## src/rtl/fpu_result_if.sv

```systemverilog
// Consumer-side handshake bundle for fpu_result_fifo: head entry plus valid/ready.
interface fpu_result_if #(
  parameter int DATA_W = 32,
  parameter int STAT_W = 4
);
  logic              out_valid;
  logic              out_ready;
  logic [DATA_W-1:0] out_data;
  logic [STAT_W-1:0] out_status;
  logic [15:0]       out_ts;

  modport master (
    output out_valid, out_data, out_status, out_ts,
    input  out_ready
  );

  modport slave (
    input  out_valid, out_data, out_status, out_ts,
    output out_ready
  );
endinterface

```

## src/rtl/fpu_result_fifo.sv

```systemverilog
// Captures each new fpu result into a show-ahead FIFO drained over valid/ready.
// Optional per-entry timestamps are enabled with the macro FPU_RESULT_TS_EN.
module fpu_result_fifo #(
  parameter int DATA_W = 32,
  parameter int STAT_W = 4,
  parameter int DEPTH  = 4,
  localparam int CNT_W = $clog2(DEPTH + 1)
) (
  input  logic              clock100KHz,
  input  logic              reset,
  input  logic [DATA_W-1:0] data_in,
  input  logic [STAT_W-1:0] status_in,
  fpu_result_if.master      out_if,
  output logic [CNT_W-1:0]  count,
  output logic              drop,
  input  logic              drop_clr
);

  localparam int PTR_W = $clog2(DEPTH);

  logic [DATA_W-1:0] prev_data;
  logic [STAT_W-1:0] prev_status;
  logic [PTR_W-1:0]  wr_ptr;
  logic [PTR_W-1:0]  rd_ptr;
  logic [DATA_W-1:0] data_mem [DEPTH];
  logic [STAT_W-1:0] stat_mem [DEPTH];

  logic new_result;
  logic full;
  logic pop;
  logic push_ok;
  logic discard;

  // A result is new when status rises from idle or the data/status word changes.
  assign new_result = (status_in != '0) &&
                      ((prev_status == '0) || (data_in != prev_data) ||
                       (status_in != prev_status));

  assign full    = (count == CNT_W'(DEPTH));
  assign pop     = out_if.out_valid && out_if.out_ready;
  assign push_ok = new_result && (!full || pop);
  assign discard = new_result && full && !pop;

  always_ff @(posedge clock100KHz) begin
    if (!reset) begin
      prev_data   <= '0;
      prev_status <= '0;
    end else begin
      prev_data   <= data_in;
      prev_status <= status_in;
    end
  end

  always_ff @(posedge clock100KHz) begin
    if (!reset) begin
      wr_ptr <= '0;
      rd_ptr <= '0;
      count  <= '0;
    end else begin
      if (push_ok) wr_ptr <= wr_ptr + PTR_W'(1);
      if (pop)     rd_ptr <= rd_ptr + PTR_W'(1);
      case ({push_ok, pop})
        2'b10:   count <= count + CNT_W'(1);
        2'b01:   count <= count - CNT_W'(1);
        default: count <= count;
      endcase
    end
  end

  // Discard has priority over a simultaneous clear so no loss goes unreported.
  always_ff @(posedge clock100KHz) begin
    if (!reset)        drop <= 1'b0;
    else if (discard)  drop <= 1'b1;
    else if (drop_clr) drop <= 1'b0;
  end

  always_ff @(posedge clock100KHz) begin
    if (reset && push_ok) begin
      data_mem[wr_ptr] <= data_in;
      stat_mem[wr_ptr] <= status_in;
    end
  end

  assign out_if.out_valid  = (count != '0);
  assign out_if.out_data   = data_mem[rd_ptr];
  assign out_if.out_status = stat_mem[rd_ptr];

`ifdef FPU_RESULT_TS_EN
  logic [15:0] ts_cnt;
  logic [15:0] ts_mem [DEPTH];

  always_ff @(posedge clock100KHz) begin
    if (!reset) ts_cnt <= '0;
    else        ts_cnt <= ts_cnt + 16'd1;
  end

  always_ff @(posedge clock100KHz) begin
    if (reset && push_ok) ts_mem[wr_ptr] <= ts_cnt;
  end

  assign out_if.out_ts = ts_mem[rd_ptr];
`else
  assign out_if.out_ts = 16'h0000;
`endif

endmodule

```

## src/flat_wrapper.sv

```systemverilog
// flat-port wrapper written by rule: the top's interface ports become plain ports
module fpu_result_fifo_flat 
#(
  parameter int DATA_W = 32,
  parameter int STAT_W = 4,
  parameter int DEPTH  = 4,
  localparam int CNT_W = $clog2(DEPTH + 1)
)
  (clock100KHz, reset, data_in, status_in, count, drop, drop_clr, out_if_out_valid, out_if_out_data, out_if_out_status, out_if_out_ts, out_if_out_ready);
  fpu_result_if #(.DATA_W(DATA_W), .STAT_W(STAT_W)) out_if_i ();
  input  logic clock100KHz;
  input  logic reset;
  input  logic [DATA_W-1:0] data_in;
  input  logic [STAT_W-1:0] status_in;
  output logic [CNT_W-1:0] count;
  output logic drop;
  input  logic drop_clr;
  output wire logic [$bits(out_if_i.out_valid)-1:0] out_if_out_valid;
  output wire logic [$bits(out_if_i.out_data)-1:0] out_if_out_data;
  output wire logic [$bits(out_if_i.out_status)-1:0] out_if_out_status;
  output wire logic [$bits(out_if_i.out_ts)-1:0] out_if_out_ts;
  input wire logic [$bits(out_if_i.out_ready)-1:0] out_if_out_ready;
  assign out_if_out_valid = out_if_i.out_valid;
  assign out_if_out_data = out_if_i.out_data;
  assign out_if_out_status = out_if_i.out_status;
  assign out_if_out_ts = out_if_i.out_ts;
  assign out_if_i.out_ready = out_if_out_ready;
  fpu_result_fifo #(.DATA_W(DATA_W), .STAT_W(STAT_W), .DEPTH(DEPTH)) u_core (.clock100KHz(clock100KHz), .reset(reset), .data_in(data_in), .status_in(status_in), .out_if(out_if_i), .count(count), .drop(drop), .drop_clr(drop_clr));
endmodule
```

## config.mk

```make
export PLATFORM = asap7
export DESIGN_NAME = fpu_result_fifo_flat
export DESIGN_NICKNAME = d
export VERILOG_FILES = /design/src/rtl/fpu_result_if.sv /design/src/rtl/fpu_result_fifo.sv /design/src/flat_wrapper.sv
export SDC_FILE = /design/constraint.sdc
export NUM_CORES = 1
export LEC_CHECK = 0
export BUFFER_PORTS_ARGS = -buffer_cell BUFx2_ASAP7_75t_R
export CAP_MARGIN = 0
export CELL_PAD_IN_SITES_DETAIL_PLACEMENT = 1
export CELL_PAD_IN_SITES_GLOBAL_PLACEMENT = 1
export CORE_MARGIN = 1
export CORE_UTILIZATION = 47
export CORNER = BC
export DETAILED_ROUTE_END_ITERATION = 16
export PLACE_DENSITY = 0.8
export SLEW_MARGIN = 15
export SYNTH_ARGS = -nofsm -noshare
export SYNTH_HDL_FRONTEND = slang
export SYNTH_SLANG_ARGS = --single-unit
```

## constraint.sdc

```tcl
# times in ps, capacitances in fF
create_clock -name clock100KHz -period 280 [get_ports clock100KHz]
set_input_delay 14 -clock clock100KHz [delete_from_list [all_inputs] [get_ports clock100KHz]]
set_output_delay 14 -clock clock100KHz [all_outputs]
set_load 5 [all_outputs]
```

Word-level counts from Yosys, hierarchy flattened
Memories as Yosys holds them, arrays and structs flattened. A register that Yosys moved wholly into a read port is not among the register bits.
Index checks and enable logic that the tools add are counted.
W data, S select, Z words.
- add/sub/neg operators: 4
- multiply operators: 0
- divide/modulo/power cells: 0
- order comparisons: 0
- equal/unequal tests: 5
- shifts and indexed selects: 0
- mux-type cells: 9
- bitwise operators: 0
- reduce and logical (&&, ||, !) cells: 16
- operator list (operator ; number):
    $ne A32 B32 Y1 ; 1
    $mux W2 ; 4
    $logic_and A1 B1 Y1 ; 6
    $pmux W3 S2 ; 1
    $add A2 B1 Y2 const B ; 2
    $logic_not A4 Y1 ; 1
    $mux W1 ; 4
    $ne A4 B4 Y1 ; 1
    $reduce_bool A2 Y1 ; 2
    $reduce_bool A4 Y1 ; 1
    $add A3 B1 Y3 const B ; 1
    $eq A3 B3 Y1 const B ; 1
    $logic_or A1 B1 Y1 ; 3
    $reduce_bool A3 Y1 ; 1
    $sub A3 B1 Y3 const B ; 1
    $eq A2 B1 Y1 const B ; 1
    $eq A2 B2 Y1 const B ; 1
    $logic_not A1 Y1 ; 2
- flip-flop bits (word level): 44
- latch bits: 0
- bits in writable memories: 144
- ROM bits: 0
- input port bits: 40
- output and inout bits: 57
- logic and storage cells: 42
- memories kept: 2
- memory list (memory ; depth ; bits a word ; read ports ; clocked after memory_dff ; wr ports ; RTL line ; source):
    u_core.data_mem ; 4 ; 32 ; 1 ; 1 ; 1 ; fpu_result_fifo.sv:25 ; logic [DATA_W-1:0] data_mem [DEPTH];
    u_core.stat_mem ; 4 ; 4 ; 1 ; 1 ; 1 ; fpu_result_fifo.sv:26 ; logic [STAT_W-1:0] stat_mem [DEPTH];

Logic depth before layout (Yosys ltp)
Gate-level depths: netlist (run 1).
- word-level depth: 8
- gate-level depth with buffers: 10
- depth with buffers taken out: 7

Worst setup path after synthesis (run 1)
Ideal clock, no wire load.
- path type: reg2reg
- start: register u_core.prev_data[20]
- end: memory u_core.data_mem[0][24]
- setup time: 15.0 ps
- data arrival time: 231.3 ps
- data required time: 265.0 ps
- setup slack: 33.7 ps
- stages on the path, launching flop included: 11
- path buffers: 3
- clock period less this slack: 246.3 ps
- path through: DFFHQNx1 AO22x1 OR5x1 OR4x1 OR4x1 BUFx6f AND3x2 BUFx12f BUFx6f NOR2x1 AO21x2
- longest elaborated chain between the ends: 8
- RTL lines (item ; RTL line ; source):
    from (decl) ; fpu_result_fifo.sv:21 ; logic [DATA_W-1:0] prev_data;
    from (signal assigned) ; fpu_result_fifo.sv:49 ; prev_data <= data_in;
    $ne A32 B32 Y1 ; fpu_result_fifo.sv:36 ; ((prev_status == '0) || (data_in != prev_data) ||
    $logic_or A1 B1 Y1 (2 in a row) ; fpu_result_fifo.sv:36 ;
    $logic_and A1 B1 Y1 ; fpu_result_fifo.sv:35 ; assign new_result = (status_in != '0) &&
    $logic_and A1 B1 Y1 ; fpu_result_fifo.sv:41 ; assign push_ok = new_result && (!full || pop);
    $logic_and A1 B1 Y1 ; fpu_result_fifo.sv:78 ; if (reset && push_ok) begin
    $mux W1 ; fpu_result_fifo.sv:78 ;
    $mux W1 (implied by the code) ; fpu_result_fifo.sv:79 ; data_mem[wr_ptr] <= data_in;
    to (decl) ; fpu_result_fifo.sv:25 ;
Every way passes these cells.

==> results of run 1 <==
## flip-flops by register name (all words and copies together), names as in the netlist, named ones only
signal / flops
u_core.data_mem: 128
u_core.drop: 1
u_core.rd_ptr: 2
u_core.wr_ptr: 2
u_core.prev_data: 32
u_core.stat_mem: 16
u_core.prev_status: 4
u_core.count: 3
## worst max path at each step
stage	to	slack, ps	depth (start not counted)
global route	out_if_out_data[15]	-2	6
finish	out_if_out_data[9]	-3	4
CTS	out_if_out_data[15]	16	5
detailed placement	u_core.stat_mem[1][2]	20	8
global placement	u_core.stat_mem[1][0]	23	8
floorplan	u_core.data_mem[0][24]	34	10
## synthesized netlist by cell type, types with 3 or more instances
| cell type | instances |
|---|---|
| XNOR2x2_ASAP7_75t_R | 30 |
| AO21x1_ASAP7_75t_R | 84 |
| OA21x2_ASAP7_75t_R | 36 |
| OA211x2_ASAP7_75t_R | 36 |
| BUFx6f_ASAP7_75t_R | 12 |
| DFFHQNx1_ASAP7_75t_R | 190 |
| AOI21x1_ASAP7_75t_R | 3 |
| OR3x1_ASAP7_75t_R | 4 |
| NOR2x1_ASAP7_75t_R | 76 |
| AND3x1_ASAP7_75t_R | 43 |
| AND2x2_ASAP7_75t_R | 78 |
| BUFx12f_ASAP7_75t_R | 9 |
| INVx1_ASAP7_75t_R | 118 |
| OR4x1_ASAP7_75t_R | 12 |
| AND4x1_ASAP7_75t_R | 4 |
| OAI22x1_ASAP7_75t_R | 3 |
| BUFx3_ASAP7_75t_R | 4 |
| BUFx2_ASAP7_75t_R | 51 |
| AO21x2_ASAP7_75t_R | 98 |
| NAND2x1_ASAP7_75t_R | 77 |
| BUFx4f_ASAP7_75t_R | 3 |
## routing by layer
layer,vias to the layer above,global-route usage (%),wire [um]
M4,68,2.13,212
M6,0,0,0
M3,395,20.7,1380
M5,0,2.12,64
M1,3568,-,-
M7,-,0,0
M2,4844,23.7,1140
## area by class of cell
class	instances	area [sq um]	share of cell area, %
multi-input cells	601	59.1	39.7
flip-flops and latches	190	55.4	37.2
repair buffers	246	19.2	12.9
clock buffers	26	5.32	3.57
inverters	118	5.16	3.47
well taps	120	3.50	2.35
tie cells	16	0.700	0.470
clock inverters	5	0.437	0.294
## placed cells by master (no fill, tap or decap), types with 3 or more instances in the layout
master / instances
OA21x2_ASAP7_75t_R: 36
BUFx24_ASAP7_75t_R: 3
OR3x1_ASAP7_75t_R: 4
BUFx3_ASAP7_75t_R: 18
INVx3_ASAP7_75t_R: 3
AO21x2_ASAP7_75t_R: 98
OR4x1_ASAP7_75t_R: 12
XNOR2x2_ASAP7_75t_R: 30
BUFx6f_ASAP7_75t_R: 9
AND4x1_ASAP7_75t_R: 4
AND2x2_ASAP7_75t_R: 78
AOI21x1_ASAP7_75t_R: 3
NAND2x1_ASAP7_75t_R: 77
NOR2x1_ASAP7_75t_R: 76
AND3x1_ASAP7_75t_R: 43
AO21x1_ASAP7_75t_R: 84
BUFx2_ASAP7_75t_R: 220
DFFHQNx1_ASAP7_75t_R: 189
OAI22x1_ASAP7_75t_R: 3
OA211x2_ASAP7_75t_R: 36
BUFx12_ASAP7_75t_R: 3
BUFx10_ASAP7_75t_R: 16
INVx1_ASAP7_75t_R: 118
TIELOx1_ASAP7_75t_R: 16
## critical path, stage by stage, from the launching register on
cell and delay [ps]:
DFFHQNx3_ASAP7_75t_R 53, BUFx24_ASAP7_75t_R 25, OA211x2_ASAP7_75t_R 47, AO21x1_ASAP7_75t_R 18, BUFx2_ASAP7_75t_R 20
## stage by stage
stage | instance area (sq um) | util [%] | hold WS, ps | total power [W]
final | 149 | 55.8 | 1.47 | 0.00436
after global routing | 149 | 55.8 | 0.126 | 0.00449
after detailed placement | 133 | 49.8 | 33.5 | 0.00341
after CTS | 148 | 55.6 | 0.00416 | 0.00437
after floorplan | 129 | - | 15.5 | 0.00320
after global placement | 133 | 49.8 | 33.4 | 0.00339
## power breakdown
part | internal (W) | switching (W)
sequential | 0.00163 | 0.000217
clock | 0.000541 | 0.000388
combinational | 0.000863 | 0.000723
total | 0.00303 | 0.00133
## cell families after synthesis
logic type,share of synthesized area (%)
DFF,43.2
other,0.0341
and+or+nand+nor,21.1
AOI/OAI and AO/OA,21.0
buffers and inverters,10.7
xor gates and xnor gates,4.01
## repair_timing
action / 4_1_cts / 5_1_grt
hold buffers: 132 / 6
endpoints found under the hold margin: 190 / 7
setup endpoints to repair: 0 / 10
setup buffers: 0 / 1
==> run summary, run 1 <==
Once the floorplan was initialized, standard cells occupied 48.1% of the core. The run gives 128 sq um as the synthesized cell area. Count of standard-cell rows: 60. In the routed design, unresolved DRC markers number 0. The number of nets in the finished design was 1230; the slack of the worst reg-to-reg path was 13 ps. The die is 18.5 um wide. The logs give -3.12 ps for the setup slack after layout and 4.40 mm for the first-pass GRT wire length. The minimum clock period is 283 ps, and the final cell count without fillers is 1322. The share of the yosys chip area belonging to registers is 43.2%, and the first-iteration detailed-routing DRC count is 221.

Of the post-synthesis cell area, the dominant cell type holds 43.2%. The signal arrival time at the worst endpoint is 269 ps, and the worst slew margin relative to its limit is 58.0%. The worst setup path is launched from a flop.

In the final layout, the share of cells above drive strength 1 is 46.9%. Post-CTS repair changed the size of 0 cells. Summed over all layers, the routed wires come to 2.80 mm.

The floorplan step defined a die boundary enclosing 343 sq um. The total number of vias came out at 8875. Setup repair after global routing could not meet its margin everywhere. Clock skew on the completed layout was measured at 5.00 ps.

The most used flip-flop cell after synthesis is DFFHQNx1_ASAP7_75t_R. In this run, placement finished with an instance count of 1152. The tools report the total routing usage reported by global routing as 10.0%.

The detail route stage leaves a number of antenna-violating nets equal to 0. The path with the worst hold slack has its endpoint at u_core.data_mem[0][20]. For the critical path data required time, the log shows 266 ps. Synthesis warning total: 1. Type of the worst min-delay path: in -> reg. Dividing the detail-routed via count by the number of cells gives 6.71. The startpoint of the worst-slack reg-to-reg timing path was u_core.prev_status[3]. In the synthesized netlist the async set-or-reset flop fraction comes to 0%. The critical path in this run is classified as reg -> out.

The run gives 97 as the number of primary I/O pins. The routability-driven placement congestion ratio is 0.537, and the half-perimeter wire length after placement is 1.67 mm. IR analysis of the VDD net gives a maximum drop of 9.65 mV. Clock tree synthesis inserted a total of 17 buffers. After synthesis, the netlist uses 34 different library cells. The flow ran to the end, but the final reports show violations.

In the synthesized netlist, the number of instances is 989. Counting instances, the worst hold path has a depth of 4. In this run the number of H-tree levels came out at 4. The analysis attributes to cell leakage a power of 92.8 nW.

For the maximum achievable frequency, the log shows 3530 MHz. The checks that failed: negative setup slack. The number of antenna diodes in the final layout is 0. The endpoint identified for the worst register-to-register timing path is u_core.data_mem[0][28]. The register bit count reported by yosys is 190, and the number of port buffers is 80. Sorting the synthesized cells by area gives the leading types as DFFHQNx1_ASAP7_75t_R 43%, AO21x2_ASAP7_75t_R 7.8%, AO21x1_ASAP7_75t_R 5.7%. CTS placed an instance of BUFx4_ASAP7_75t_R at the clock tree root.

The run gives -7.58 ps as the summed negative setup slack over all endpoints. The routed wire length per instance is 2.12 um, and the transition at the pin with the smallest max-transition slack is 134 ps. Of all nets on the critical path, the largest fanout is 62. Prior to clock tree synthesis, the placed netlist has a worst setup slack of 19.6 ps. The logs give 65 ps for the later-pin clock latency in the skew report and 4 for the detailed-routing iteration count for the pre-antenna-repair pass. Origin of the worst min-delay path: data_in[20]. DFFHQNx1_ASAP7_75t_R takes more of the synthesized area than any other cell. The worst setup path is captured at an output pin. The clock passes through at most 2 buffers. In this run the vertical extent of the chip is 18.5 um.

Setup violations remaining at the end of the flow were counted as 5. The core region is 267 sq um. Averaged over all synthesized cells, the footprint is 0.130 sq um.

The overall overflow remaining after global route was 0; the clock-pin slew on the worst setup and hold paths was 15 ps. TritonCTS built the clock tree. The area growth from synthesis to layout is 16.1%. Power spread over the standard cell area amounts to 29300 nW/um^2. Entering global routing, the biggest net connects 63 pins. For the number of hold violations in the final report, the log shows 0.

The depth of the most critical reg-to-reg path is 9. The run gives 0 as the max capacitance violation total. For the number of slew-limit violations in the final report, the log shows 0.

The number of clock sinks seen by CTS was 190. The tools report the number of filler cells placed in the layout as 1926. In the finished design, the share of the clock period the worst path needs comes to 101%. The number of global-route vias before repair came out at 8597.
(Power assumes the default switching activity.)
==> inputs of run 2 (changes only) <==
==> constraint.sdc (replaced) <==
# times in ps, capacitances in fF
create_clock -name clock100KHz -period 280 [get_ports clock100KHz]
set_input_delay 0 -clock clock100KHz [delete_from_list [all_inputs] [get_ports clock100KHz]]
set_output_delay 0 -clock clock100KHz [all_outputs]
set_load 5 [all_outputs]
==> run summary, run 2 (same netlist as run 1, synthesis figures left out) <==
The transition at the pin with the smallest max-transition slack was 100 ps (was 134 ps). For the wire length after detailed routing, the log shows 3.04 mm (was 2.80 mm). The final cell count without fillers was 1371 (was 1322).

The logs give 267 sq um (unchanged) for the standard cell core area and 0.530 (was 0.537) for the routability-driven placement congestion ratio. For the setup slack after layout, the log shows 10.1 ps (was -3.12 ps). The kind of end point of the critical path is a flop (was an output pin). Placement-stage worst setup slack: 22.1 ps (was 19.6 ps). Setup repair after global routing left no endpoint under its margin. The logs give 0 (unchanged) for the count of antenna diodes in the layout and 10.8% (was 10.0%) for the total routing usage reported by global routing. The routed wire length per instance was 2.22 um (was 2.12 um); the number of clock sinks seen by CTS was 190 (unchanged).

For the total clock buffers created by CTS, the log shows 17 (unchanged). The total setup violations reported at the end of the flow was 0 (was 5). The layout cell share with drive strength beyond 1 was 49.0% (was 46.9%); the depth of the most critical reg-to-reg path was 9 (unchanged).

The run gives 0 (unchanged) as the number of hold violations in the final report. The type of element launching the critical path was a flop (unchanged). List of cells traversed by the critical path: XNOR2x2 -> OR4x1 -> OR4x1 -> OR4x1 -> AND3x2 -> BUFx6f -> NOR2x1 -> AO21x2 -> BUFx2 (was BUFx24 -> OA211x2 -> AO21x1 -> BUFx2).

The wire length on M4 is 240 um (was 212 um). The total power divided by cell area is 29700 nW/um^2 (was 29300 nW/um^2). Number of placed instances, taps included: 1149 (was 1152).

The run gives 39 (was 63) as the pin count of the biggest net entering global routing. The critical path data required time was 336 ps (was 266 ps). The chip width is 18.5 um (unchanged), and the first-iteration detailed-routing DRC count is 133 (was 221).

Maximum achievable frequency: 3700 MHz (was 3530 MHz). The overall die height came out at 18.5 um (unchanged). The cell with the largest stage delay on the worst path was DFFHQNx1_ASAP7_75t_R (was DFFHQNx3_ASAP7_75t_R).

The final worst-path cycle share was 96.4% (was 101%). For the post-detailed-route DRC marker count, the log shows 0 (unchanged). The worst clock skew is 4.54 ps (was 5.00 ps). Number of primary I/O pins: 97 (unchanged). The worst slew margin relative to its limit is 68.7% (was 58.0%), and the clock-pin slew on the worst setup and hold paths is 14 ps (was 15 ps). For the number of slew-limit violations in the final report, the log shows 0 (unchanged).

The tools report the count of standard-cell rows as 60 (unchanged). The signal arrival time at the worst endpoint is 326 ps (was 269 ps), and the total number of vias is 9334 (was 8875). The run gives 11.4 mV (was 9.65 mV) as the maximum VDD drop. The number of global-route vias before repair came out at 9148 (was 8597). Largest registers in the final layout: u_core.data_mem: 128 flops, u_core.prev_data: 32 flops, u_core.stat_mem: 16 flops (unchanged). The logs give 2 (unchanged) for the number of buffers on the longest clock path and 64 ps (was 65 ps) for the later-pin clock latency in the skew report. The most common cell after layout, fill and taps aside is BUFx2_ASAP7_75t_R (unchanged). The number of routed nets with antenna violations came out at 0 (unchanged). The type of the setup path with the least slack was reg -> reg (was reg -> out).

The detail-routed via count per cell was 6.81 (was 6.71); the number of nets in the finished design was 1279 (was 1230). The area added between synthesis and finish was 19.9% (was 16.1%). The max capacitance violation total was 0 (unchanged). Top library cells by usage in the layout, fill and taps aside: 270 x BUFx2_ASAP7_75t_R, 189 x DFFHQNx1_ASAP7_75t_R, 118 x INVx1_ASAP7_75t_R (was 220 x BUFx2_ASAP7_75t_R, 189 x DFFHQNx1_ASAP7_75t_R, 118 x INVx1_ASAP7_75t_R).

The kind of cell with the highest combined delay on the critical path was simple AND/OR/NAND/NOR gates (was compound AO/OA/AOI/OAI gates). The overall overflow remaining after global route is 0 (unchanged). The run gives 96.1 nW (was 92.8 nW) as the leakage power summed over all cells. Summed negative setup slack over all endpoints: 0 ps (was -7.58 ps). The logs give 1.17 mm (was 1.14 mm) for the detailed-routing wirelength on M2 and 4 (unchanged) for the level count of the clock H-tree. The starting density of the core was 48.1% (unchanged); the detailed-routing iteration count for the pre-antenna-repair pass was 4 (unchanged). Stage delay of the slowest cell on the critical path: 43 ps (was 53 ps). Library cell used as clock root buffer: BUFx4_ASAP7_75t_R (unchanged).

Worst hold path cell count: 5 (was 4). The type of the worst min-delay path is in -> reg (unchanged). The minimum clock period works out to 270 ps (was 283 ps).

The number of port buffers was 80 (unchanged). The flow ran to the end, and the final reports show no timing, DRC or antenna violations. The number of buffer and inverter instances along the worst setup path was 2 (unchanged); the flip-flop count of the largest register, all copies and words added was 128 (unchanged). M3 routed wirelength: 1.56 mm (was 1.38 mm). Area enclosed by the die boundary: 343 sq um (unchanged). The largest register by flop count is u_core.data_mem (unchanged). The tools report the half-perimeter wire length after placement as 1.67 mm (about the same). In this design, the critical path's most frequently occurring cell is OR4x1_ASAP7_75t_R. The first-pass GRT wire length came out at 4.73 mm (was 4.40 mm). The number of gates on the worst path with buffers counted was 9 (was 4). TritonCTS built the clock tree.

Worst-path maximum fanout: 24 (was 62).
## run 2: layout make-up
cell class                      instances  area [sq um]
Clock inverter                          4         0.642
Tap cell                              120          3.50
Clock buffer                           27          6.60
Sequential cell                       190          55.4
Inverter                              118          5.16
Fill cell                            1949           113
Multi-Input combinational cell        601          59.1
Tie cell                               16         0.700
Timing Repair Buffer                  295          22.6
## run 2: stage by stage
stage	hold slack, ps	util [%]	total power [W]	area (sq um)
finish	4.93	57.6	0.00457	154
global route	2.09	57.6	0.00469	154
floorplan	1.53	-	0.00320	129
global placement	19.0	49.7	0.00339	133
detailed placement	19.3	49.7	0.00340	133
CTS	0.176	57.6	0.00456	154
## run 2: path summary, 6_finish.rpt
path / start / to / slack, ps
max: u_core.prev_status[3] / u_core.data_mem[0][25] / 10
min: reset / u_core.prev_status[0] / 5
max reg2reg: u_core.prev_status[3] / u_core.data_mem[0][25] / 10
min reg2reg: u_core.data_mem[1][30] / u_core.data_mem[1][30] / 40
## run 2: worst reg2reg max path, stage delays in order (launching register included)
cell	delay [ps]
DFFHQNx1_ASAP7_75t_R	43
XNOR2x2_ASAP7_75t_R	27
OR4x1_ASAP7_75t_R	27
OR4x1_ASAP7_75t_R	25
OR4x1_ASAP7_75t_R	35
AND3x2_ASAP7_75t_R	32
BUFx6f_ASAP7_75t_R	26
NOR2x1_ASAP7_75t_R	21
AO21x2_ASAP7_75t_R	14
BUFx2_ASAP7_75t_R	13
## run 2: per-layer routing
metal | up-vias | share of wire [%] | global-route usage (%)
M1 | 3665 | - | -
M2 | 5128 | 38 | 24.3
M3 | 463 | 51 | 23.4
M4 | 78 | 7.9 | 2.09
M5 | 0 | 2.4 | 2.41
M6 | 0 | 0 | 0
M7 | - | 0 | 0
## run 2: repair_timing
action / in CTS / in global routing
endpoints found under the setup margin: 0 / 1
setup buffers: 0 / 1
hold endpoints to repair: 187 / 1
resized for setup: 0 / 0
hold buffers: 189 / 1
## run 2: report_power, final
group	leakage (nW)	internal [W]	total [W]	switching, W
Clock	6.85	0.000690	0.00110	0.000406
Sequential	29.8	0.00163	0.00186	0.000226
Combinational	59.4	0.000880	0.00162	0.000738
Total	96.1	0.00320	0.00457	0.00137
==> inputs of run 3 (changes only) <==
--- a/config.mk
+++ b/config.mk
@@ -7,10 +7,10 @@
 export LEC_CHECK = 0
 export BUFFER_PORTS_ARGS = -buffer_cell BUFx2_ASAP7_75t_R
 export CAP_MARGIN = 0
-export CELL_PAD_IN_SITES_DETAIL_PLACEMENT = 1
-export CELL_PAD_IN_SITES_GLOBAL_PLACEMENT = 1
+export CELL_PAD_IN_SITES_DETAIL_PLACEMENT = 0
+export CELL_PAD_IN_SITES_GLOBAL_PLACEMENT = 2
 export CORE_MARGIN = 1
-export CORE_UTILIZATION = 47
+export CORE_UTILIZATION = 39
 export CORNER = BC
 export DETAILED_ROUTE_END_ITERATION = 16
 export PLACE_DENSITY = 0.8
==> run summary, run 3 (same netlist as run 1, synthesis figures left out) <==
The area enclosed by the die boundary is 405 sq um (was 343 sq um). TritonCTS built the clock tree. The number of port buffers works out to 80 (unchanged). The logs give 0.00308 W (was 0.00320 W) for the cell-internal power and 17 (unchanged) for the total clock buffers created by CTS. The number of filler cells placed in the layout was 1679 (was 1949); the level count of the clock H-tree was 4 (unchanged). The type of the setup path with the least slack is reg -> reg (unchanged). Overall overflow remaining after global route: 0 (unchanged). The maximum VDD drop is 7.54 mV (was 11.4 mV), and the worst clock skew is 4.86 ps (was 4.54 ps). The global routing usage on M3 was 16.6% (was 23.4%). The count of antenna diodes in the layout was 0 (unchanged). The type of the worst min-delay path is in -> reg (unchanged). The flip-flop count of the largest register, all copies and words added was 128 (unchanged); the placement-stage worst setup slack was 22.5 ps (was 22.1 ps).

The quantity of gates resized following cts is 0 (unchanged). The library cell used as clock root buffer was BUFx4_ASAP7_75t_R (unchanged). The run gives 8835 (was 9334) as the total number of vias. The pin count of the biggest net entering global routing is 45 (was 39). The tools report the type of element launching the critical path as a flop (unchanged). The number of buffers on the longest clock path is 2 (unchanged), and the total routing usage reported by global routing is 8.29% (was 10.8%). The run gives 190 (unchanged) as the number of clock sinks seen by CTS. The kind of end point of the critical path is a flop (unchanged). The power share of the clock group is 22.4% (was 24.0%), and the total power draw is 0.00442 W (was 0.00457 W).

Summed negative setup slack over all endpoints: 0 ps (unchanged). The run gives 95.1 nW (was 96.1 nW) as the leakage power summed over all cells. The most common cell after layout, fill and taps aside is BUFx2_ASAP7_75t_R (unchanged). Layer carrying the most global-route usage: M2 (unchanged).

The quantity of hold-fixing buffers added after cts came out at 194 (was 189). The area added between synthesis and finish came out at 20.0% (was 19.9%). Largest register by flop count: u_core.data_mem (unchanged). For the total setup buffers inserted after CTS, the log shows 0 (unchanged).

The critical path data required time was 334 ps (was 336 ps). The first-pass GRT wire length is 4.27 mm (was 4.73 mm), and the routed wire length per instance is 1.95 um (was 2.22 um). Top library cells by usage in the layout, fill and taps aside: 278 x BUFx2_ASAP7_75t_R, 189 x DFFHQNx1_ASAP7_75t_R, 118 x INVx1_ASAP7_75t_R (was 270 x BUFx2_ASAP7_75t_R, 189 x DFFHQNx1_ASAP7_75t_R, 118 x INVx1_ASAP7_75t_R). The layout cell share with drive strength beyond 1 came out at 49.2% (was 49.0%). Post-detailed-route DRC marker count: 0 (unchanged). The part of the total power dissipated in combinational logic is 35.9% (was 35.4%), and the sequential power share is 41.7% (was 40.6%). For the routability-driven placement congestion ratio, the log shows 0.523 (was 0.530). The run gives 15.4 ps (was 10.1 ps) as the setup slack after layout. The routing usage on M2 was 19.9% (was 24.3%); the total setup violations reported at the end of the flow was 0 (unchanged).

The run gives 3780 MHz (was 3700 MHz) as the maximum achievable frequency. The run gives 62.6% (was 68.7%) as the worst slew margin relative to its limit. Setup repair after global routing left no endpoint under its margin. The number of primary I/O pins came out at 97 (unchanged). The starting density of the core is 39.8% (was 48.1%), and the number of nets in the finished design is 1285 (was 1279). Switching power of the nets: 0.00134 W (was 0.00137 W). The minimum clock period came out at 265 ps (was 270 ps).

For the first-iteration detailed-routing DRC count, the log shows 194 (was 133). For the number of slew-limit violations in the final report, the log shows 0 (unchanged). Largest registers in the final layout: u_core.data_mem: 128 flops, u_core.prev_data: 32 flops, u_core.stat_mem: 16 flops (unchanged). The max capacitance violation total was 0 (unchanged). The clock-pin slew on the worst setup and hold paths came out at 15 ps (was 14 ps).

The chip width was 20.1 um (was 18.5 um); the count of standard-cell rows was 66 (was 60). The run gives 322 sq um (was 267 sq um) as the standard cell core area. The logs give 65 ps (was 64 ps) for the later-pin clock latency in the skew report and 0 (unchanged) for the number of routed nets with antenna violations. The tools report the signal arrival time at the worst endpoint as 319 ps (was 326 ps). The switching fraction of total power works out to 30.2% (was 30.0%). The detail-routed via count per cell is 6.36 (was 6.81), and the core utilization of the finished layout is 47.8% (was 57.6%). The transition at the pin with the smallest max-transition slack came out at 120 ps (was 100 ps).

For the post-route worst hold slack, the log shows 4.15 ps (was 4.93 ps). Fraction of M4 tracks used by global routing: 1.94% (was 2.09%). The total power divided by cell area is 28700 nW/um^2 (was 29700 nW/um^2). The run finished with clean final reports. The wire length after detailed routing is 2.71 mm (was 3.04 mm), and the number of global-route vias before repair is 8339 (was 9148). The worst-path maximum fanout was 40 (was 24). The run gives 0 (unchanged) as the number of hold violations in the final report. The final worst-path cycle share works out to 94.5% (was 96.4%). The half-perimeter wire length after placement was 1.60 mm (was 1.67 mm); the overall die height was 20.1 um (was 18.5 um). Detailed-routing iteration count for the pre-antenna-repair pass: 4 (unchanged).
[run 3: critical path: stages (launching register included)]
cell and delay (ps):
DFFHQNx1_ASAP7_75t_R 41, AO22x1_ASAP7_75t_R 22, OR5x1_ASAP7_75t_R 32, OR4x1_ASAP7_75t_R 25
OR4x1_ASAP7_75t_R 39, AND3x2_ASAP7_75t_R 23, BUFx24_ASAP7_75t_R 22, NOR2x1_ASAP7_75t_R 14
AO21x2_ASAP7_75t_R 14
[run 3: layout make-up]
class	count	area, sq um	area share, %
Clock buffer	25	5.57	3.62
Multi-Input combinational cell	601	59.1	38.4
Sequential cell	190	55.4	36.0
Tie cell	16	0.700	0.455
Timing Repair Buffer	301	23.1	15.0
Clock inverter	6	1.04	0.672
Tap cell	132	3.85	2.50
Inverter	118	5.16	3.35
[run 3: per-layer routing]
layer	vias to the layer above	routed length, um
M7	-	0
M6	0	0
M5	0	69
M4	69	143
M3	329	1300
M2	4759	1200
M1	3678	-
[run 3: path summary, 6_finish.rpt]
path / startpoint / slack [ps] / cells after the start / to
worst max-delay path: u_core.prev_data[3] / 15 / 8 / u_core.data_mem[0][13]
worst min register to register: u_core.data_mem[1][30] / 39 / 1 / u_core.data_mem[1][30]
worst max register to register: u_core.prev_data[3] / 15 / 8 / u_core.data_mem[0][13]
worst min-delay path: out_if_out_ready / 4 / 6 / u_core.drop
[run 3: power groups by stage]
stage | Clock (W) | Sequential, W | Combinational [W]
after floorplan | 0 | 0.00186 | 0.00134
after global placement | 0 | 0.00188 | 0.00151
after detailed placement | 0 | 0.00188 | 0.00152
after CTS | 0.000996 | 0.00185 | 0.00159
after global routing | 0.00103 | 0.00187 | 0.00167
final | 0.000990 | 0.00185 | 0.00159
[run 3: per-stage QoR]
step	instances	instance area (sq um)
2_1_floorplan	1004	129
3_3_place_gp	1161	133
3_5_place_dp	1161	133
4_1_cts	1386	154
5_1_grt	1389	154
6_report	1389	154
